## config.mk

```make
export PLATFORM = asap7
export DESIGN_NAME = hazard_scoreboard
export DESIGN_NICKNAME = d
export VERILOG_FILES = /design/src/rtl/hazard_scoreboard.sv
export SDC_FILE = /design/constraint.sdc
export NUM_CORES = 1
export LEC_CHECK = 0
export ABC_AREA = 1
export ABC_CLOCK_PERIOD_IN_PS = 430
export BUFFER_PORTS_ARGS = -buffer_cell BUFx2_ASAP7_75t_R
export CAP_MARGIN = 15
export CORE_ASPECT_RATIO = 0.6
export CORE_UTILIZATION = 60
export CORNER = TC
export DETAILED_ROUTE_END_ITERATION = 8
export PLACE_DENSITY = 0.92
export SLEW_MARGIN = 0
export SYNTH_ARGS = -nofsm -noshare
export SYNTH_HDL_FRONTEND = slang
export SYNTH_SLANG_ARGS = --single-unit
export TNS_END_PERCENT = 20
```

## constraint.sdc

```tcl
# times in ps, capacitances in fF
create_clock -name clk -period 430 [get_ports clk]
set_input_delay 43 -clock clk [delete_from_list [all_inputs] [get_ports clk]]
set_output_delay 43 -clock clk [all_outputs]
set_load 2 [all_outputs]
```

## src/rtl/hazard_scoreboard.sv

```systemverilog
// rtl/hazard_scoreboard.sv - ID-stage issue control: load-use, MDU RAW/WAW/structural hazards, branch flush.
// Optional performance counters are built when HAZARD_PERF_EN is defined.
module hazard_scoreboard #(
  parameter int LONG_TIMEOUT = 64
`ifdef HAZARD_PERF_EN
  , parameter int CNT_W = 32
`endif
) (
  input  logic        clk,
  input  logic        rst,
  input  logic        id_valid,
  input  logic [4:0]  id_rs1,
  input  logic [4:0]  id_rs2,
  input  logic        id_use_rs1,
  input  logic        id_use_rs2,
  input  logic [4:0]  id_rd,
  input  logic        id_reg_write,
  input  logic        id_is_long,
  input  logic [4:0]  id_ex_rd,
  input  logic        id_ex_mem_read,
  input  logic        ex_long_issue,
  input  logic [4:0]  ex_long_rd,
  input  logic        lu_wb_valid,
  input  logic [4:0]  lu_wb_rd,
  input  logic        ex_branch_taken,
  output logic        pc_write_en,
  output logic        if_id_write_en,
  output logic        id_ex_bubble,
  output logic        if_id_flush,
  output logic        long_busy,
  output logic [31:0] sb_pending,
  output logic        timeout_err
`ifdef HAZARD_PERF_EN
  , output logic [CNT_W-1:0] perf_stall_cycles
  , output logic [CNT_W-1:0] perf_load_use
`endif
);

  localparam int TW = $clog2(LONG_TIMEOUT + 1);
  localparam logic [TW-1:0] TO_MAX = TW'(LONG_TIMEOUT);

  typedef enum logic {IDLE, BUSY} state_t;

  state_t         r_state;
  logic           r_long_busy;
  logic [31:0]    r_sb_pending;
  logic [TW-1:0]  r_to_cnt;
  logic           r_timeout_err;

  logic [31:0]    w_issue_mask;
  logic [31:0]    w_clr_mask;
  logic [31:0]    w_pend_eff;
  logic           w_load_use;
  logic           w_raw;
  logic           w_waw;
  logic           w_struct;
  logic           w_stall;
  logic [TW-1:0]  w_to_cnt_next;

  // x0 is excluded here so it can never pend or match through the scoreboard.
  assign w_issue_mask = (ex_long_issue && ex_long_rd != 5'd0) ? (32'd1 << ex_long_rd) : 32'd0;
  assign w_clr_mask   = lu_wb_valid ? (32'd1 << lu_wb_rd) : 32'd0;
  assign w_pend_eff   = r_sb_pending | w_issue_mask;

  assign w_load_use = id_valid && id_ex_mem_read && (id_ex_rd != 5'd0) &&
                      ((id_use_rs1 && id_rs1 == id_ex_rd) || (id_use_rs2 && id_rs2 == id_ex_rd));
  assign w_raw      = id_valid && ((id_use_rs1 && w_pend_eff[id_rs1]) ||
                                   (id_use_rs2 && w_pend_eff[id_rs2]));
  assign w_waw      = id_valid && id_reg_write && w_pend_eff[id_rd];
  assign w_struct   = id_valid && id_is_long && (r_long_busy || ex_long_issue);
  assign w_stall    = w_load_use || w_raw || w_waw || w_struct;

  always_comb begin
    pc_write_en    = 1'b1;
    if_id_write_en = 1'b1;
    id_ex_bubble   = 1'b0;
    if_id_flush    = 1'b0;
    if (!rst) begin
      if (ex_branch_taken) begin
        id_ex_bubble = 1'b1;
        if_id_flush  = 1'b1;
      end else if (w_stall) begin
        pc_write_en    = 1'b0;
        if_id_write_en = 1'b0;
        id_ex_bubble   = 1'b1;
      end
    end
  end

  always_comb begin
    w_to_cnt_next = r_to_cnt;
    if (ex_long_issue || r_state == IDLE) begin
      w_to_cnt_next = '0;
    end else if (r_to_cnt != TO_MAX) begin
      w_to_cnt_next = r_to_cnt + 1'b1;
    end
  end

  // Issue wins over writeback on the same register so back-to-back ops keep their bit.
  always_ff @(posedge clk or posedge rst) begin
    if (rst) begin
      r_sb_pending <= '0;
    end else begin
      r_sb_pending <= (r_sb_pending & ~w_clr_mask) | w_issue_mask;
    end
  end

  always_ff @(posedge clk or posedge rst) begin
    if (rst) begin
      r_state       <= IDLE;
      r_long_busy   <= 1'b0;
      r_to_cnt      <= '0;
      r_timeout_err <= 1'b0;
    end else begin
      case (r_state)
        IDLE: begin
          if (ex_long_issue) begin
            r_state     <= BUSY;
            r_long_busy <= 1'b1;
          end
        end
        BUSY: begin
          if (lu_wb_valid && !ex_long_issue) begin
            r_state     <= IDLE;
            r_long_busy <= 1'b0;
          end
        end
        default: begin
          r_state     <= IDLE;
          r_long_busy <= 1'b0;
        end
      endcase
      r_to_cnt <= w_to_cnt_next;
      if (w_to_cnt_next == TO_MAX) begin
        r_timeout_err <= 1'b1;
      end
    end
  end

  assign long_busy   = r_long_busy;
  assign sb_pending  = r_sb_pending;
  assign timeout_err = r_timeout_err;

`ifdef HAZARD_PERF_EN
  logic [CNT_W-1:0] r_perf_stall;
  logic [CNT_W-1:0] r_perf_lu;
  logic             r_lu_stall_d;
  logic             w_lu_stall;

  assign w_lu_stall = w_load_use && !ex_branch_taken;

  always_ff @(posedge clk or posedge rst) begin
    if (rst) begin
      r_perf_stall <= '0;
      r_perf_lu    <= '0;
      r_lu_stall_d <= 1'b0;
    end else begin
      r_lu_stall_d <= w_lu_stall;
      if (w_stall && !ex_branch_taken) begin
        r_perf_stall <= r_perf_stall + 1'b1;
      end
      if (w_lu_stall && !r_lu_stall_d) begin
        r_perf_lu <= r_perf_lu + 1'b1;
      end
    end
  end

  assign perf_stall_cycles = r_perf_stall;
  assign perf_load_use     = r_perf_lu;
`endif

endmodule

```

## asap7_excerpts/config.mk

```make
# Some lines of asap7/config.mk
# A value set with ?= is a default, which the design's own settings replace.
export DONT_USE_CELLS          = *x1p*_ASAP7* *xp*_ASAP7*
export DONT_USE_CELLS          += SDF* ICG*
export PLACE_DENSITY ?= 0.60
export MIN_ROUTING_LAYER       ?= M2
export MIN_CLK_ROUTING_LAYER   ?= M4
export MAX_ROUTING_LAYER       ?= M7
```

## asap7_excerpts/tech.lef

```lef
# Some lines of asap7/lef/asap7_tech_1x_201209.lef
LAYER M2
  TYPE ROUTING ;
  DIRECTION HORIZONTAL ;
  WIDTH 0.018 ;
  PITCH 0.045 0.036 ;
END M2
LAYER M3
  TYPE ROUTING ;
  DIRECTION VERTICAL ;
  PITCH 0.036 ;
  WIDTH 0.018 ;
END M3
LAYER M4
  TYPE ROUTING ;
  DIRECTION HORIZONTAL ;
  PITCH 0.048 ;
  WIDTH 0.024 ;
END M4
LAYER M5
  TYPE ROUTING ;
  DIRECTION VERTICAL ;
  PITCH 0.048 ;
  WIDTH 0.024 ;
END M5
LAYER M6
  TYPE ROUTING ;
  DIRECTION HORIZONTAL ;
  PITCH 0.064 ;
  WIDTH 0.032 ;
END M6
LAYER M7
  TYPE ROUTING ;
  DIRECTION VERTICAL ;
  PITCH 0.064 ;
  WIDTH 0.032 ;
  TYPE ROUTING ;
  DIRECTION VERTICAL ;
END M7
# Some lines of asap7/lef/asap7sc7p5t_28_R_1x_220121a.lef
SITE asap7sc7p5t
  CLASS CORE ;
  SIZE 0.054 BY 0.270 ;
END asap7sc7p5t
```

## asap7_excerpts/setRC.tcl

```tcl
# Some lines of asap7/setRC.tcl
# Resistance in kohm and capacitance in fF, per um of wire. Final timing uses extracted values instead.
set_layer_rc -layer M2 -resistance 4.62311E-02 -capacitance 1.84542E-01
set_layer_rc -layer M3 -resistance 3.63251E-02 -capacitance 1.53955E-01
set_layer_rc -layer M4 -resistance 2.03083E-02 -capacitance 1.89434E-01
set_layer_rc -layer M5 -resistance 1.93005E-02 -capacitance 1.71593E-01
set_layer_rc -layer M6 -resistance 1.18619E-02 -capacitance 1.76146E-01
set_layer_rc -layer M7 -resistance 1.25311E-02 -capacitance 1.47030E-01
set_wire_rc -signal -resistance 3.23151E-02 -capacitance 1.73323E-01
set_wire_rc -clock -resistance 5.13971E-02 -capacitance 1.44549E-01
```

## asap7_excerpts/cells.lib

```liberty
/* An excerpt, not the whole library; the values are those that the flow read. Cells: for some kinds
   of gate, the type with the most total area after synthesis of the first run. It also covers part
   of the worst setup path after synthesis of the first run. Delay tables are given for some arcs of
   that path, cut to the rows and columns near its slews and loads. Of an arc's conditions, only
   those that set its delay on the path are kept. All files have the units and conditions of the
   first. Other cells, attributes and tables are omitted. */
/* asap7/lib/NLDM/asap7sc7p5t_AO_RVT_TT_nldm_211120.lib.gz */
library (asap7sc7p5t_AO_RVT_TT_nldm_211120) {
  delay_model : table_lookup;
  capacitive_load_unit (1,ff);
  leakage_power_unit : "1pW";
  time_unit : "1ps";
  voltage_unit : "1V";
  input_threshold_pct_fall : 50;
  input_threshold_pct_rise : 50;
  nom_temperature : 25;
  nom_voltage : 0.7;
  output_threshold_pct_fall : 50;
  output_threshold_pct_rise : 50;
  slew_lower_threshold_pct_fall : 10;
  slew_lower_threshold_pct_rise : 10;
  slew_upper_threshold_pct_fall : 90;
  slew_upper_threshold_pct_rise : 90;
  operating_conditions (PVT_0P7V_25C) {
    process : 1;
    temperature : 25;
    voltage : 0.7;
  }
  lu_table_template (delay_template_7x7_x1) {
    variable_1 : input_net_transition;
    variable_2 : total_output_net_capacitance;
  }
  cell (AOI211x1_ASAP7_75t_R) {
    area : 0.17496;
    pin (Y) {
      direction : output;
      function : "(!A1 * !B * !C) + (!A2 * !B * !C)";
      timing () {
        related_pin : "B";
        timing_sense : negative_unate;
        timing_type : combinational;
        when : "(!A1 * A2 * !C)";
        cell_rise (delay_template_7x7_x1) {
          index_1 ("5, 10, 20");
          index_2 ("0.72, 1.44");
          values ( \
            "12.9564, 17.1978", \
            "14.2052, 18.4741", \
            "16.6929, 21.0094" \
          );
        }
      }
    }
    pin (A1) {
      direction : input;
      capacitance : 0.821352;
    }
    pin (A2) {
      direction : input;
      capacitance : 0.905058;
    }
    pin (B) {
      direction : input;
      capacitance : 0.880672;
    }
    pin (C) {
      direction : input;
      capacitance : 0.96419;
    }
  }
  cell (AOI21x1_ASAP7_75t_R) {
    area : 0.11664;
    leakage_power () {
      value : 126.959;
    }
    pin (Y) {
      direction : output;
      function : "(!A1 * !B) + (!A2 * !B)";
    }
    pin (A1) {
      direction : input;
      capacitance : 1.11252;
    }
    pin (A2) {
      direction : input;
      capacitance : 0.963289;
    }
    pin (B) {
      direction : input;
      capacitance : 1.13437;
    }
  }
}
/* asap7/lib/NLDM/asap7sc7p5t_INVBUF_RVT_TT_nldm_220122.lib.gz */
library (asap7sc7p5t_INVBUF_RVT_TT_nldm_211120) {
  lu_table_template (delay_template_7x7_x1) {
    variable_1 : input_net_transition;
    variable_2 : total_output_net_capacitance;
  }
  cell (BUFx2_ASAP7_75t_R) {
    area : 0.0729;
    pin (Y) {
      direction : output;
      function : "A";
      timing () {
        related_pin : "A";
        timing_sense : positive_unate;
        timing_type : combinational;
        cell_fall (delay_template_7x7_x1) {
          index_1 ("5, 10, 20");
          index_2 ("1.44, 2.88, 5.76, 11.52");
          values ( \
            "18.469, 21.5177, 26.7805, 36.4587", \
            "20.1543, 23.2247, 28.4881, 38.1668", \
            "23.8343, 26.8191, 32.0155, 41.7962" \
          );
        }
      }
    }
    pin (A) {
      direction : input;
      capacitance : 0.534279;
    }
  }
  cell (INVx2_ASAP7_75t_R) {
    area : 0.05832;
    pin (Y) {
      direction : output;
      function : "!A";
      timing () {
        related_pin : "A";
        timing_sense : negative_unate;
        timing_type : combinational;
        cell_rise (delay_template_7x7_x1) {
          index_1 ("20, 40");
          index_2 ("2.88, 5.76, 11.52");
          values ( \
            "14.8192, 20.7805, 32.1129", \
            "20.0835, 27.8112, 39.6002" \
          );
        }
      }
    }
    pin (A) {
      direction : input;
      capacitance : 1.19281;
    }
  }
}
/* asap7/lib/NLDM/asap7sc7p5t_OA_RVT_TT_nldm_211120.lib.gz */
library (asap7sc7p5t_OA_RVT_TT_nldm_211120) {
  lu_table_template (delay_template_7x7_x1) {
    variable_1 : input_net_transition;
    variable_2 : total_output_net_capacitance;
  }
  cell (OAI21x1_ASAP7_75t_R) {
    area : 0.11664;
    leakage_power () {
      value : 140.085;
    }
    pin (Y) {
      direction : output;
      function : "(!A1 * !A2) + (!B)";
      timing () {
        related_pin : "A2";
        timing_sense : negative_unate;
        timing_type : combinational;
        cell_rise (delay_template_7x7_x1) {
          index_1 ("10, 20");
          index_2 ("0.72, 1.44");
          values ( \
            "11.6909, 14.5349", \
            "14.1583, 17.2087" \
          );
        }
      }
    }
    pin (A1) {
      direction : input;
      capacitance : 1.1124;
    }
    pin (A2) {
      direction : input;
      capacitance : 0.952497;
    }
    pin (B) {
      direction : input;
      capacitance : 1.25069;
    }
  }
}
/* asap7/lib/NLDM/asap7sc7p5t_SEQ_RVT_TT_nldm_220123.lib */
library (asap7sc7p5t_SEQ_RVT_TT_nldm_220123) {
  cell (DFFASRHQNx1_ASAP7_75t_R) {
    area : 0.37908;
    leakage_power () {
      value : 288.555;
    }
    pin (QN) {
      direction : output;
      function : "IQN";
    }
    pin (CLK) {
      direction : input;
      capacitance : 0.462899;
    }
    pin (D) {
      direction : input;
      capacitance : 0.561679;
    }
    pin (RESETN) {
      direction : input;
      capacitance : 0.73979;
    }
    pin (SETN) {
      direction : input;
      capacitance : 1.07945;
    }
    ff (IQN,IQNN) {
      clear : "!SETN";
      clocked_on : "CLK";
      next_state : "!D";
      preset : "!RESETN";
    }
  }
}
/* asap7/lib/NLDM/asap7sc7p5t_SIMPLE_RVT_TT_nldm_211120.lib.gz */
library (asap7sc7p5t_SIMPLE_RVT_TT_nldm_211120) {
  lu_table_template (delay_template_7x7_x1) {
    variable_1 : input_net_transition;
    variable_2 : total_output_net_capacitance;
  }
  cell (NAND2x1_ASAP7_75t_R) {
    area : 0.08748;
    leakage_power () {
      value : 91.2355;
    }
    pin (Y) {
      direction : output;
      function : "(!A) + (!B)";
    }
    pin (A) {
      direction : input;
      capacitance : 0.990183;
    }
    pin (B) {
      direction : input;
      capacitance : 0.990331;
    }
  }
  cell (NOR2x1_ASAP7_75t_R) {
    area : 0.08748;
    leakage_power () {
      value : 82.0628;
    }
    pin (Y) {
      direction : output;
      function : "(!A * !B)";
      timing () {
        related_pin : "B";
        timing_sense : negative_unate;
        timing_type : combinational;
        cell_fall (delay_template_7x7_x1) {
          index_1 ("10, 20, 40");
          index_2 ("0.72, 1.44, 2.88");
          values ( \
            "9.06089, 11.5417, 16.4448", \
            "11.6821, 14.8341, 19.867", \
            "15.2783, 19.5744, 26.2043" \
          );
        }
      }
    }
    pin (A) {
      direction : input;
      capacitance : 1.00136;
    }
    pin (B) {
      direction : input;
      capacitance : 1.01718;
    }
  }
}
```

After elaboration in Yosys (flattened, before gate mapping)
Cells that the tools add are included.
- ROM bits: 0
- logic and storage cells: 71
- memories kept: 0
- bits in latches: 0
- input port bits: 41
- RAM bits: 0
- bits in registers: 42
- mux-type cells: 24
- bitwise gates (word level): 5
- equal/unequal tests: 6
- shift operators: 2
- reductions and logical operators: 25
- $add $sub $neg: 1
- divide/modulo/power cells: 0
- order comparisons: 3
- multipliers: 0
- operators with widths (operator ; number):
    32-bit two-way mux ; 2
    32-bit OR ; 2
    1-bit by 5-bit left shift with 32-bit output (first input constant) ; 2
    32-bit bitwise AND ; 1
    32-bit NOT ; 1
    5-bit by 6-bit less-than comparator with 1-bit output (second input constant) ; 3
    1-bit binary-select mux with 5-bit select ; 3
    1-bit two-way mux ; 15
    1-bit logical AND ; 14
    7-bit two-way mux ; 2
    5-bit == test ; 2
    5-bit nonzero test ; 2
    7-bit by 1-bit adder with 7-bit output (second input constant) ; 1
    7-bit == test (second input constant) ; 1
    1-bit logical OR ; 7
    7-bit != test (second input constant) ; 1
    1-bit case mux with 2 select lines ; 2
    2-bit by 1-bit != test with 1-bit output (second input constant) ; 1
    2-bit != test (second input constant) ; 1
    2-bit AND reduction ; 1
    1-bit zero test ; 1
    1-bit NOT ; 1

Depth between registers and ports, before layout
Gate-level depths: netlist of the first run.
- depth after elaboration: 15
- gate-level depth with buffers: 16

Worst setup path after synthesis of the first run
No wires, ideal clock.
- path type: in2out
- start point: input port id_rs2[0]
- end point: output port pc_write_en
- data arrival time: 300.2 ps
- stages on the path: 13
- setup slack: 86.8 ps
- buffers on the path: 3
- data required time: 387.0 ps
- cells stage by stage: BUFx2 INVx2 BUFx2 NOR2x1 AOI211x1 NOR2x1 OAI21x1 NOR2x1 INVx1 AOI21x1 AOI21x1 NAND2x2 BUFx2
- cells in the longest elaborated chain, start to end: 11
- RTL lines (element ; line ; RTL):
    start: declaration ; 13 ; input logic [4:0] id_rs2,
    1-bit binary-select mux with 5-bit select ; 68 ; (id_use_rs2 && w_pend_eff[id_rs2]));
    1-bit two-way mux (implied by the code) ; 68 ;
    1-bit logical AND ; 68 ;
    1-bit logical OR ; 67 ; assign w_raw = id_valid && ((id_use_rs1 && w_pend_eff[id_rs1]) ||
    1-bit logical AND ; 67 ;
    1-bit logical OR * (3 in series) ; 71 ; assign w_stall = w_load_use || w_raw || w_waw || w_struct;
    1-bit two-way mux * (3 in series) ; -- ;
    end: declaration ; 26 ; output logic pc_write_en,
Mark *: on every way between the ends. The rest lies on a longest branch, timed or not. The select of a mux whose other input is x is not followed.

Final worst setup path of the first run
- start point: input port ex_long_issue
- end point: output port id_ex_bubble
- cells in the longest elaborated chain, start to end: 14
- RTL lines (element ; line ; RTL):
    start: declaration ; 21 ; input logic ex_long_issue,
    1-bit logical AND ; 61 ; assign w_issue_mask = (ex_long_issue && ex_long_rd != 5'd0) ? (32'd1 << ex_long_rd) : 32'd0;
    32-bit two-way mux ; 61 ;
    32-bit OR ; 63 ; assign w_pend_eff = r_sb_pending | w_issue_mask;
    1-bit binary-select mux with 5-bit select (on tied branches) ; 67, 68 ;
    1-bit two-way mux (on tied branches) ; 67, 68 ;
    1-bit logical AND (on tied branches) ; 67, 68 ;
    1-bit logical OR ; 67 ;
    1-bit logical AND ; 67 ;
    1-bit logical OR (2 in series) ; 71 ;
    1-bit logical OR * ; 71 ;
    1-bit two-way mux * ; 82 ; end else if (w_stall) begin
    1-bit two-way mux * ; 79 ; if (ex_branch_taken) begin
    1-bit two-way mux * ; 78 ; if (!rst) begin
    end: declaration ; 28 ; output logic id_ex_bubble,
Marks and branches as above.

Cells and area after synthesis of the first run, for the excerpt's cell types
- instances and area (cell type ; number ; total area (µm²)):
    DFFASRHQNx1 ; 42 ; 15.921
    OAI21x1 ; 92 ; 10.731
    AOI21x1 ; 70 ; 8.165
    NAND2x1 ; 62 ; 5.424
    NOR2x1 ; 62 ; 5.424
    BUFx2 ; 25 ; 1.822
    INVx2 ; 10 ; 0.583
    AOI211x1 ; 3 ; 0.525
    types not in the excerpt (28) ; 278 ; 25.442
    all cells ; 644 ; 74.037

Cell delays on the worst setup path before layout of the first run
No wires, ideal clock.
- path type: in2out
- arrival at the input port: 43.0 ps
- arc by arc (cell type ; pins ; edge in and out ; input slew (ps) ; fanout ; load (fF) ; cell delay (ps) ; output arrival (ps)):
    BUFx2 ; A -> Y ; fall -> fall ; 0.0 ; 7 ; 5.78 ; 25.1 ; 68.1
    INVx2 ; A -> Y ; fall -> rise ; 23.7 ; 9 ; 7.82 ; 26.2 ; 94.3
    BUFx2 ; A -> Y ; rise -> rise ; 37.8 ; 10 ; 9.84 ; 44.7 ; 139.0
    NOR2x1 ; A -> Y ; rise -> fall ; 46.8 ; 1 ; 0.88 ; 20.1 ; 159.0
    AOI211x1 ; B -> Y ; fall -> rise ; 19.9 ; 1 ; 1.02 ; 18.5 ; 177.5
    NOR2x1 ; B -> Y ; rise -> fall ; 28.2 ; 1 ; 0.95 ; 14.3 ; 191.8
    OAI21x1 ; A2 -> Y ; fall -> rise ; 14.3 ; 1 ; 1.02 ; 13.9 ; 205.8
    NOR2x1 ; B -> Y ; rise -> fall ; 18.0 ; 2 ; 1.72 ; 15.1 ; 220.9
    INVx1 ; A -> Y ; fall -> rise ; 18.0 ; 1 ; 1.10 ; 12.9 ; 233.8
    AOI21x1 ; A1 -> Y ; rise -> fall ; 14.8 ; 1 ; 1.11 ; 12.2 ; 246.0
    AOI21x1 ; A1 -> Y ; fall -> rise ; 14.1 ; 1 ; 2.04 ; 17.4 ; 263.3
    NAND2x2 ; B -> Y ; rise -> fall ; 25.2 ; 2 ; 2.53 ; 13.5 ; 276.8
    BUFx2 ; A -> Y ; fall -> fall ; 15.5 ; 1 ; 2.00 ; 23.4 ; 300.2
- data arrival time: 300.2 ps
- data required time: 387.0 ps
- setup slack: 86.8 ps

==> reports/qor.yml, run 1 <==
synth:
  synth-compound-area-share: 0.359
  syn_inst: 644
  synth.area.top_cells: "DFFASRHQNx1 (22%), OAI21x1 (14%), AOI21x1 (11%), NAND2x1 (7.3%), NOR2x1 (7.3%)"
  yosysUniqueCellTypes: 36
  synth_area_leader_cell: "DFFASRHQNx1"
  synthAdderAreaFrac: 0
  ys_seq_area_frac: 0.215
  synth_area_per_cell_um2: 0.115
  synth_top_area_share: 0.215
  ys.warnings.count: 1
  yosys.area_share.simple: 0.306
  synthXorXnorAreaFrac: 0.00217
  ys_ff_latch: 42
  synth_comb_area_leader: "compound AO/OA/AOI/OAI gates"
  syn_area_um2: 74.0
setup_path:
  cp.arrival_ps: 378
  cpMostUsedCell: "NAND2x1"
  cpMaxStageDelayCell: "INVx2"
  crit_chain: "BUFx2, NAND2x2, INVx2, NAND2x1, OAI21x1, AOI21x1, NAND2x1, NAND2x1, AOI21x1, AOI21x1, NAND2x1, NAND2x1, NAND2x1, OAI21x1, NAND2x1, BUFx2"
  cp_slowest_stage_delay_ps: 39
  cp-start-kind: "input port"
  path_class: "in -> out"
  required_ps: 387
  crit_fanout: 17
  cp-end-kind: "output port"
  r2r_setup_slack_ps: 125
final_layout:
  drive_above_1_share: 0.221
  area_growth_pct: 11.5
  finalNonFillerCells: 817
  nets: 795
  antenna_cells: 0
drt:
  vias: 6663
  drtPass1Iterations: 4
  drt-wirelength-per-cell_um: 2.41
  routed_wl_um: 1970
  route.detailed.drc: 0
  postRouteAntennaNets: 0
  vias_per_cell: 8.16
  drt_iter0_drc: 239
floorplan:
  die_y_um: 10.6
  dieArea_um2: 173
  io_pins: 79
  core.rowCount: 31
  core_um2: 120
  die_w_um: 16.3
  start_util: 0.618
global_routing:
  overflow: 0
  use_m2: 0.346
  grtUsageTotal: 0.139
  m4_usage: 0.0706
  grt_start_max_net_pins: 43
  grt_use_m3: 0.243
  grt_pass1_vias: 5877
  grt_pass1_wl_um: 3030
  busiest_layer: "M2"
place:
  preCtsSetupSlack_ps: -1.51
  dp_cells: 808
  place_congestion: 0.636
  port_buffers: 78
  dp.final_hpwl_um: 1660
clocking:
  insertion_delay_ps: 60
  cts.sinks: 42
  clock_path_buffers: 2
  cts_made_buffers: 5
  cts-htree-levels: 2
  path_clk_slew_ps: 27
  cts_tree: "done"
  cts_setup_buffers: 0
  root_buffer: "BUFx4"
timing:
  drv_slew: 0
  finalCriticalPeriod_ps: 421
  fin_hold_ws_ps: 7.93
  slew_headroom: 0.494
  rsz0062_at_grt: "no"
  setup_viol: 0
  finalCritPeriodShare: 0.979
  fmax_mhz: 2380
  worst_slew_pin_slew_ps: 162
  timing_hold_violations_final: 0
  fin_ws_ps: 9.02
  skew_ps: 3.69
power:
  power_leakage_nw: 52.6
  powerDensity_nw_per_um2: 5850
  ir_drop_uv: 1970
min_path:
  hp-class: "in -> reg"
outcome:
  status: "finished clean"
run:
  max-cap-violations: 0
-- synthesized netlist by cell type --
master and count:
XOR2x2 1, INVx2 10, NAND3x1 9, OA21x2 14
BUFx3 5, OAI22x1 4, NOR2x1 62, BUFx6f 1
OR2x2 4, OR3x1 34, NAND2x2 7, NOR2x2 4
AO22x1 6, AO21x2 1, AND2x2 9, BUFx4f 1
NAND3x2 3, OA211x2 1, NAND2x1 62, DFFASRHQNx1 42
AO32x1 19, NOR3x1 8, OR4x1 5, NOR3x2 3
INVx1 99, AOI211x1 3, OAI21x1 92, AO21x1 22
INVx3 3, TIEHIx1 1, OR5x1 4, AND3x1 3
AND5x1 3, BUFx12f 4, AOI21x1 70, BUFx2 25
-- cells in the final DEF (no fill, tap or decap), types with 4 or more instances in the layout --
master and n:
OAI22x1 4, BUFx3 17, NOR3x1 8, BUFx4 5, OAI21x1 92, AND2x2 9
OR2x2 4, OA21x2 14, BUFx2 78, NAND2x2 8, OR5x1 4, AO32x1 19
OR4x1 5, AOI21x1 70, AO22x1 6, NOR2x2 4, INVx2 9, INVx1 99
NOR2x1 62, INVx3 4, AO21x1 22, NAND2x1 61, NAND3x1 9, OR3x1 34
TIEHIx1 42, DFFASRHQNx1 42
-- registers in the layout (all words and copies together) (netlist names) --
register     count
sb_pending      32
r_to_cnt         7
long_busy        1
r_state          1
timeout_err      1
-- path summary, 6_finish.rpt --
kind | cells after the start | startpoint | endpoint
max | 16 | ex_long_issue | id_ex_bubble
min | 3 | lu_wb_valid | r_state$_DFF_PP0_
max reg2reg | 7 | r_to_cnt[0]$_DFF_PP0_ | timeout_err$_DFFE_PP0P_
min reg2reg | 1 | timeout_err$_DFFE_PP0P_ | timeout_err$_DFFE_PP0P_
max in group asynchronous | 3 | rst | r_state$_DFF_PP0_
min in group asynchronous | 3 | rst | sb_pending[9]$_DFF_PP0_
-- power by group --
part	switching (W)	internal (W)
registers	0.0000177	0.000121
clock network	0.0000457	0.0000255
logic	0.000177	0.0000955
-- worst max-delay path, delay by kind of cell --
kind	cells	cell delay, ps
and+or+nand+nor	8	151
AOI/OAI and AO/OA	5	81
buffers and inverters	3	97
-- what timing repair did --
action	4_1_cts	5_1_grt
hold buffers	1	0
endpoints found under the hold margin	1	0
resized for setup	1	3
endpoints found under the setup margin	3	3
pin swaps	0	1
-- kinds of logic (layout without fill, tap and decap cells) --
| logic type | after synthesis | count (layout) |
|---|---|---|
| and+or+nand+nor | 220 | 220 |
| other | 1 | 42 |
| DFF | 42 | 42 |
| xor gates and xnor gates | 1 | 1 |
| AOI/OAI and AO/OA | 232 | 232 |
| buffers and inverters | 148 | 218 |
-- per-layer routing --
| metal | vias to the layer above | wire, µm | share of wire |
|---|---|---|---|
| M5 | 10 | 47 | 0.024 |
| M4 | 91 | 492 | 0.25 |
| M3 | 852 | 824 | 0.42 |
| M2 | 3379 | 595 | 0.30 |
| M7 | - | 0 | 0 |
| M1 | 2331 | - | - |
| M6 | 0 | 14 | 0.0071 |
-- stage by stage --
stage,TNS [ps],total power [W],area [µm²],utilization
4_1_cts,0,0.000479,82.4,0.688
3_3_place_gp,0,0.000405,81.5,0.681
2_1_floorplan,0,0.000350,75.8,-
6_report,0,0.000483,82.5,0.689
5_1_grt,0,0.000496,82.5,0.689
3_5_place_dp,-3.25,0.000410,81.5,0.681
-- area by class of cell --
class / instances / area, µm²
tie cells: 42 / 1.84
clock inverters: 3 / 0.306
fillers: 618 / 37.2
well taps: 62 / 1.81
repair buffers: 98 / 7.58
multi-input cells: 453 / 49.4
flip-flops and latches: 42 / 15.9
inverters: 112 / 5.15
clock buffers: 5 / 0.510
Note: power is estimated with default switching activity, not from simulation.
==> run 2, diff against run 1 <==
Settings changed: CAP_MARGIN 15 to default, CORE_ASPECT_RATIO 0.6 to default, PLACE_DENSITY 0.92 to default, PLACE_DENSITY_LB_ADDON from default to 0.1.
==> run 2 against run 1 <==
Net effect:
- global-route usage is 0.25 points higher
- register-to-register slack gained 9 ps
- die area fell by 0.84%
- worst setup slack gained 6.3 ps
- wire length is 1.7% lower
- critical path depth fell by 1
- final area increased by 0.81%
- sequential cell count unchanged
- first-iteration DRC count down 48%
- via count shrank 5.1%
- clock-buffer cell count rose by 1
- combinational power barely moved
- critical endpoint is now if_id_write_en
==> reports/qor.yml, run 2 (synthesized netlist as in run 1, its figures left out) <==
global_routing:
  grt_pass1_vias: 5892
  grt_pass1_wl_um: 3020
  grtUsageTotal: 0.142
  overflow: 0
  grt_start_max_net_pins: 43
timing:
  slew_headroom: 0.552
  skew_ps: 3.16
  fin_tns_setup_ps: 0
  finalCritPeriodShare: 0.964
  rsz0062_at_grt: "no"
  worst_slew_pin_slew_ps: 143
  timing_hold_violations_final: 0
  setup_viol: 0
  finalCriticalPeriod_ps: 415
  fmax_mhz: 2410
  drv_slew: 0
drt:
  routed-wl-m3_um: 991
  drt_iter0_drc: 125
  routed_wl_um: 1940
  vias: 6321
  wl_m4_um: 264
  route.detailed.drc: 0
  drt-wirelength-per-cell_um: 2.32
  wl_m2_um: 626
  vias_per_cell: 7.55
  postRouteAntennaNets: 0
  drtPass1Iterations: 4
place:
  place_congestion: 0.598
  port_buffers: 78
  dp_cells: 829
  dp.final_hpwl_um: 1580
  placed_area_um2: 82.4
clocking:
  cts.sinks: 42
  cts_setup_buffers: 0
  path_clk_slew_ps: 24
  clock_path_buffers: 2
  insertion_delay_ps: 57
  cts_tree: "done"
  root_buffer: "BUFx4"
  cts_made_buffers: 5
  cts-htree-levels: 2
final_layout:
  nets: 798
  antenna_cells: 0
  seq_area_um2: 15.9
  drive_above_1_share: 0.222
  finalNonFillerCells: 837
  fillerInstances: 735
  final_common_cell: "INVx1"
  largest_reg_flops: 32
  layout_common_cells: "INVx1 (99), OAI21x1 (92), BUFx2 (79)"
  multi_input_area_um2: 49.4
  area_growth_pct: 12.4
  final_area_um2: 83.2
floorplan:
  core_um2: 120
  start_util: 0.619
  io_pins: 79
  core.rowCount: 40
  die_y_um: 13.1
  dieArea_um2: 172
  die_w_um: 13.1
setup_path:
  r2r_setup_slack_ps: 133
  reg2reg_to: "timeout_err$_DFFE_PP0P_"
  reg2reg_depth: 7
  cp-end-kind: "output port"
  required_ps: 387
  crit_path_end: "if_id_write_en"
  critPathLaunch: "ex_long_rd[3]"
  rr_startpoint: "r_to_cnt[0]$_DFF_PP0_"
  crit_fanout: 18
  cp.arrival_ps: 372
  cp-start-kind: "input port"
  path_class: "in -> out"
min_path:
  hp-class: "in -> reg"
power:
  power_leakage_nw: 52.8
  ir_drop_uv: 3260
  powerDensity_nw_per_um2: 5790
outcome:
  status: "finished clean"
run:
  max-cap-violations: 0
## run 2: cell count changes in the layout (fill, tap and decap cells not counted)
| cell | previous run | this run |
|---|---|---|
| BUFx8 | 0 | 1 |
| NAND2x2 | 8 | 7 |
| BUFx6f | 2 | 3 |
| BUFx3 | 17 | 19 |
| BUFx2 | 78 | 79 |
| INVx6 | 1 | 0 |
| INVx5 | 1 | 0 |
| NAND2x1 | 61 | 62 |
| INVx2 | 9 | 10 |
| BUFx4f | 1 | 0 |
| INVx4 | 1 | 0 |
## run 2: report_power, final
part | leakage, nW | internal [W] | total [W] | switching [W]
Combinational | 44.8 | 0.0000959 | 0.000273 | 0.000177
Clock | 0.912 | 0.0000299 | 0.0000678 | 0.0000380
Sequential | 7.11 | 0.000121 | 0.000140 | 0.0000188
## run 2: per-layer routing
layer	GRT usage	up-vias	part of all wire
M1	-	2334	-
M2	0.330	3383	0.32
M3	0.296	534	0.51
M4	0.0296	70	0.14
M5	0.0335	0	0.030
M6	0	0	0
M7	0	-	0
## run 2: final cells by class
cell class | instances | area share
Timing Repair Buffer | 101 | 0.0944
Inverter | 112 | 0.0617
Clock inverter | 1 | 0.000876
Multi-Input combinational cell | 453 | 0.593
Sequential cell | 42 | 0.191
Tie cell | 42 | 0.0221
Tap cell | 80 | 0.0280
Clock buffer | 6 | 0.00824
## run 2: critical path: stages
cell and delay (ps):
BUFx2 19, BUFx3 40, NOR2x2 45, NAND2x1 33
NAND2x1 23, NOR2x1 15, AOI211x1 15, NOR2x1 17
OAI21x1 14, NOR2x1 17, INVx1 13, AOI21x1 14
AOI21x1 17, NAND2x2 13, BUFx2 23
## run 2: stage by stage
stage	hold WS, ps	setup slack (ps)	util	power, W
2_1_floorplan	39.8	86.8	-	0.000350
3_3_place_gp	55.9	26.2	0.689	0.000410
3_5_place_dp	56.9	22.6	0.689	0.000414
4_1_cts	9.77	20.4	0.696	0.000480
5_1_grt	8.14	4.76	0.696	0.000499
6_report	10.6	15.3	0.696	0.000481
## run 2: what timing repair did
action	4_1_cts	5_1_grt
endpoints found under the hold margin	1	0
gates resized for setup	0	0
hold buffers	1	0
## run 2: worst min path at each step
stage / startpoint / endpoint / slack [ps] / depth (start not counted)
floorplan: lu_wb_valid / r_state$_DFF_PP0_ / 40 / 1
global placement: timeout_err$_DFFE_PP0P_ / timeout_err$_DFFE_PP0P_ / 56 / 1
detailed placement: timeout_err$_DFFE_PP0P_ / timeout_err$_DFFE_PP0P_ / 57 / 1
CTS: lu_wb_valid / r_state$_DFF_PP0_ / 10 / 3
global route: lu_wb_valid / r_state$_DFF_PP0_ / 8 / 3
finish: lu_wb_valid / r_state$_DFF_PP0_ / 11 / 3
==> run 3, diff against run 2 <==
--- a/config.mk
+++ b/config.mk
@@ -10,2 +10,3 @@
 export BUFFER_PORTS_ARGS = -buffer_cell BUFx2_ASAP7_75t_R
+export CORE_MARGIN = 2.5
 export CORE_UTILIZATION = 60
--- a/constraint.sdc
+++ b/constraint.sdc
@@ -4,2 +4,2 @@
 set_output_delay 43 -clock clk [all_outputs]
-set_load 2 [all_outputs]
+set_load 5 [all_outputs]
==> run 3 against run 2 <==
Net effect:
- clock skew is 1.5 ps higher
- non-clock buffer count down 3
- via count rose by 0.27%
- sequential power about the same
- core utilization is 0.20 points lower
- wire length is 4.5% higher
- power increased by 4.8%
- register-to-register slack about the same
- sequential cell count stayed put
- global-route usage fell by 5.0 points
- final area down 0.28%
- largest power group unchanged
==> reports/qor.yml, run 3 (synthesized netlist as in run 1, its figures left out) <==
drt:
  postRouteAntennaNets: 0
  drt-wirelength-per-cell_um: 2.43
  routed-wl-m3_um: 1010
  drt_iter0_drc: 229
  route.detailed.drc: 0
  drtPass1Iterations: 4
  routed_wl_um: 2030
  wl_m2_um: 647
  vias: 6338
  vias_per_cell: 7.59
  wl_m4_um: 300
setup_path:
  reg2reg_to: "timeout_err$_DFFE_PP0P_"
  path_class: "in -> out"
  cp.arrival_ps: 376
  cpMostUsedCell: "NOR2x1"
  r2r_setup_slack_ps: 132
  cp_slowest_stage_delay_ps: 35
  reg2reg_depth: 7
  rr_startpoint: "r_to_cnt[0]$_DFF_PP0_"
  crit_chain: "BUFx2, BUFx6f, NOR3x2, NAND2x1, OAI21x1, NOR2x1, OAI21x1, NOR2x1, OAI21x1, NOR2x1, NOR2x1, NOR2x1, AOI21x1, NAND2x2, BUFx2"
  cp-start-kind: "input port"
  crit_fanout: 7
  required_ps: 387
  cp-end-kind: "output port"
  cpMaxStageDelayCell: "BUFx6f"
place:
  place_congestion: 0.611
  dp.final_hpwl_um: 1650
  preCtsSetupSlack_ps: 12.9
  port_buffers: 78
timing:
  finalCritPeriodShare: 0.974
  rsz0062_at_grt: "no"
  slew_headroom: 0.519
  timing_hold_violations_final: 0
  drv_slew: 0
  worst_slew_pin_slew_ps: 154
  fmax_mhz: 2390
  fin_ws_ps: 11.2
  fin_tns_setup_ps: 0
  setup_viol: 0
  skew_ps: 4.62
  finalCriticalPeriod_ps: 419
floorplan:
  die_y_um: 16.1
  start_util: 0.619
  core.rowCount: 40
  io_pins: 79
  core_um2: 120
  dieArea_um2: 259
  die_w_um: 16.1
clocking:
  cts_setup_buffers: 0
  clock_path_buffers: 2
  cts.sinks: 42
  path_clk_slew_ps: 27
  insertion_delay_ps: 59
  cts_made_buffers: 5
  root_buffer: "BUFx4"
  cts_tree: "done"
  cts-htree-levels: 2
final_layout:
  nets: 796
  layout_common_cells: "INVx1 (99), OAI21x1 (92), BUFx2 (79)"
  area_growth_pct: 12.1
  drive_above_1_share: 0.219
  fillerInstances: 712
  antenna_cells: 0
  postLayoutCoreUtil: 0.694
  final_common_cell: "INVx1"
  largest_reg_flops: 32
global_routing:
  grt_pass1_vias: 5731
  grtUsageTotal: 0.0915
  overflow: 0
  grt_start_max_net_pins: 43
  grt_pass1_wl_um: 3110
min_path:
  min_delay_path_depth: 3
  hold_end: "r_state$_DFF_PP0_"
  hp-start: "lu_wb_valid"
  hp-class: "in -> reg"
run:
  max-cap-violations: 0
power:
  power_leakage_nw: 52.4
  powerDensity_nw_per_um2: 6080
  ir_drop_uv: 3850
outcome:
  status: "finished clean"
## run 3: changes by cell type in the layout (fill, tap and decap cells not counted), sizes merged
cell  delta
BUF      -4
INV      +1
NOR2     +1
## run 3: power by group
part	total [W]	internal (W)	switching (W)
Clock	0.0000640	0.0000234	0.0000405
Combinational	0.000300	0.0000960	0.000204
Sequential	0.000140	0.000121	0.0000189
## run 3: worst max path at each step
stage | from | endpoint
6_report | ex_long_rd[1] | if_id_write_en
2_1_floorplan | ex_long_rd[3] | pc_write_en
4_1_cts | ex_long_rd[3] | id_ex_bubble
5_1_grt | ex_long_rd[3] | pc_write_en
3_3_place_gp | ex_long_rd[3] | id_ex_bubble
3_5_place_dp | ex_long_rd[3] | id_ex_bubble
## run 3: critical path, delay by kind of cell
family                 cells  cell delay (ps)
AO/OA/AOI/OAI              4               84
AND/OR/NAND/NOR            8              148
buffers and inverters      3               95
## run 3: layout make-up
type	count	area [µm²]	share of cell area
Multi-Input combinational cell	454	49.5	0.596
Clock inverter	2	0.175	0.00211
Timing Repair Buffer	98	7.60	0.0915
Tap cell	80	2.33	0.0281
Sequential cell	42	15.9	0.192
Clock buffer	5	0.510	0.00615
Inverter	112	5.15	0.0620
Tie cell	42	1.84	0.0221
## run 3: metrics by stage
step | total power, W | area (µm²) | hold slack (ps) | std cells
after CTS | 0.000504 | 82.9 | 8.92 | 834
after floorplan | 0.000375 | 75.8 | 39.8 | 685
after global routing | 0.000522 | 83.0 | 8.39 | 835
final | 0.000505 | 83.0 | 8.89 | 835
after global placement | 0.000439 | 82.1 | 55.8 | 826
after detailed placement | 0.000442 | 82.1 | 56.1 | 826
## run 3: layer usage
| layer | part of all wire | global-route usage | up-vias |
|---|---|---|---|
| M1 | - | - | 2332 |
| M6 | 0 | 0 | 0 |
| M3 | 0.50 | 0.189 | 569 |
| M7 | 0 | 0 | - |
| M4 | 0.15 | 0.0360 | 65 |
| M2 | 0.32 | 0.197 | 3372 |
| M5 | 0.035 | 0.0208 | 0 |
## run 3: repair_timing
| action | 4_1_cts | 5_1_grt |
|---|---|---|
| setup endpoints to repair | 0 | 3 |
| endpoints found under the hold margin | 1 | 0 |
| hold buffers | 1 | 0 |
| resized for setup | 0 | 1 |
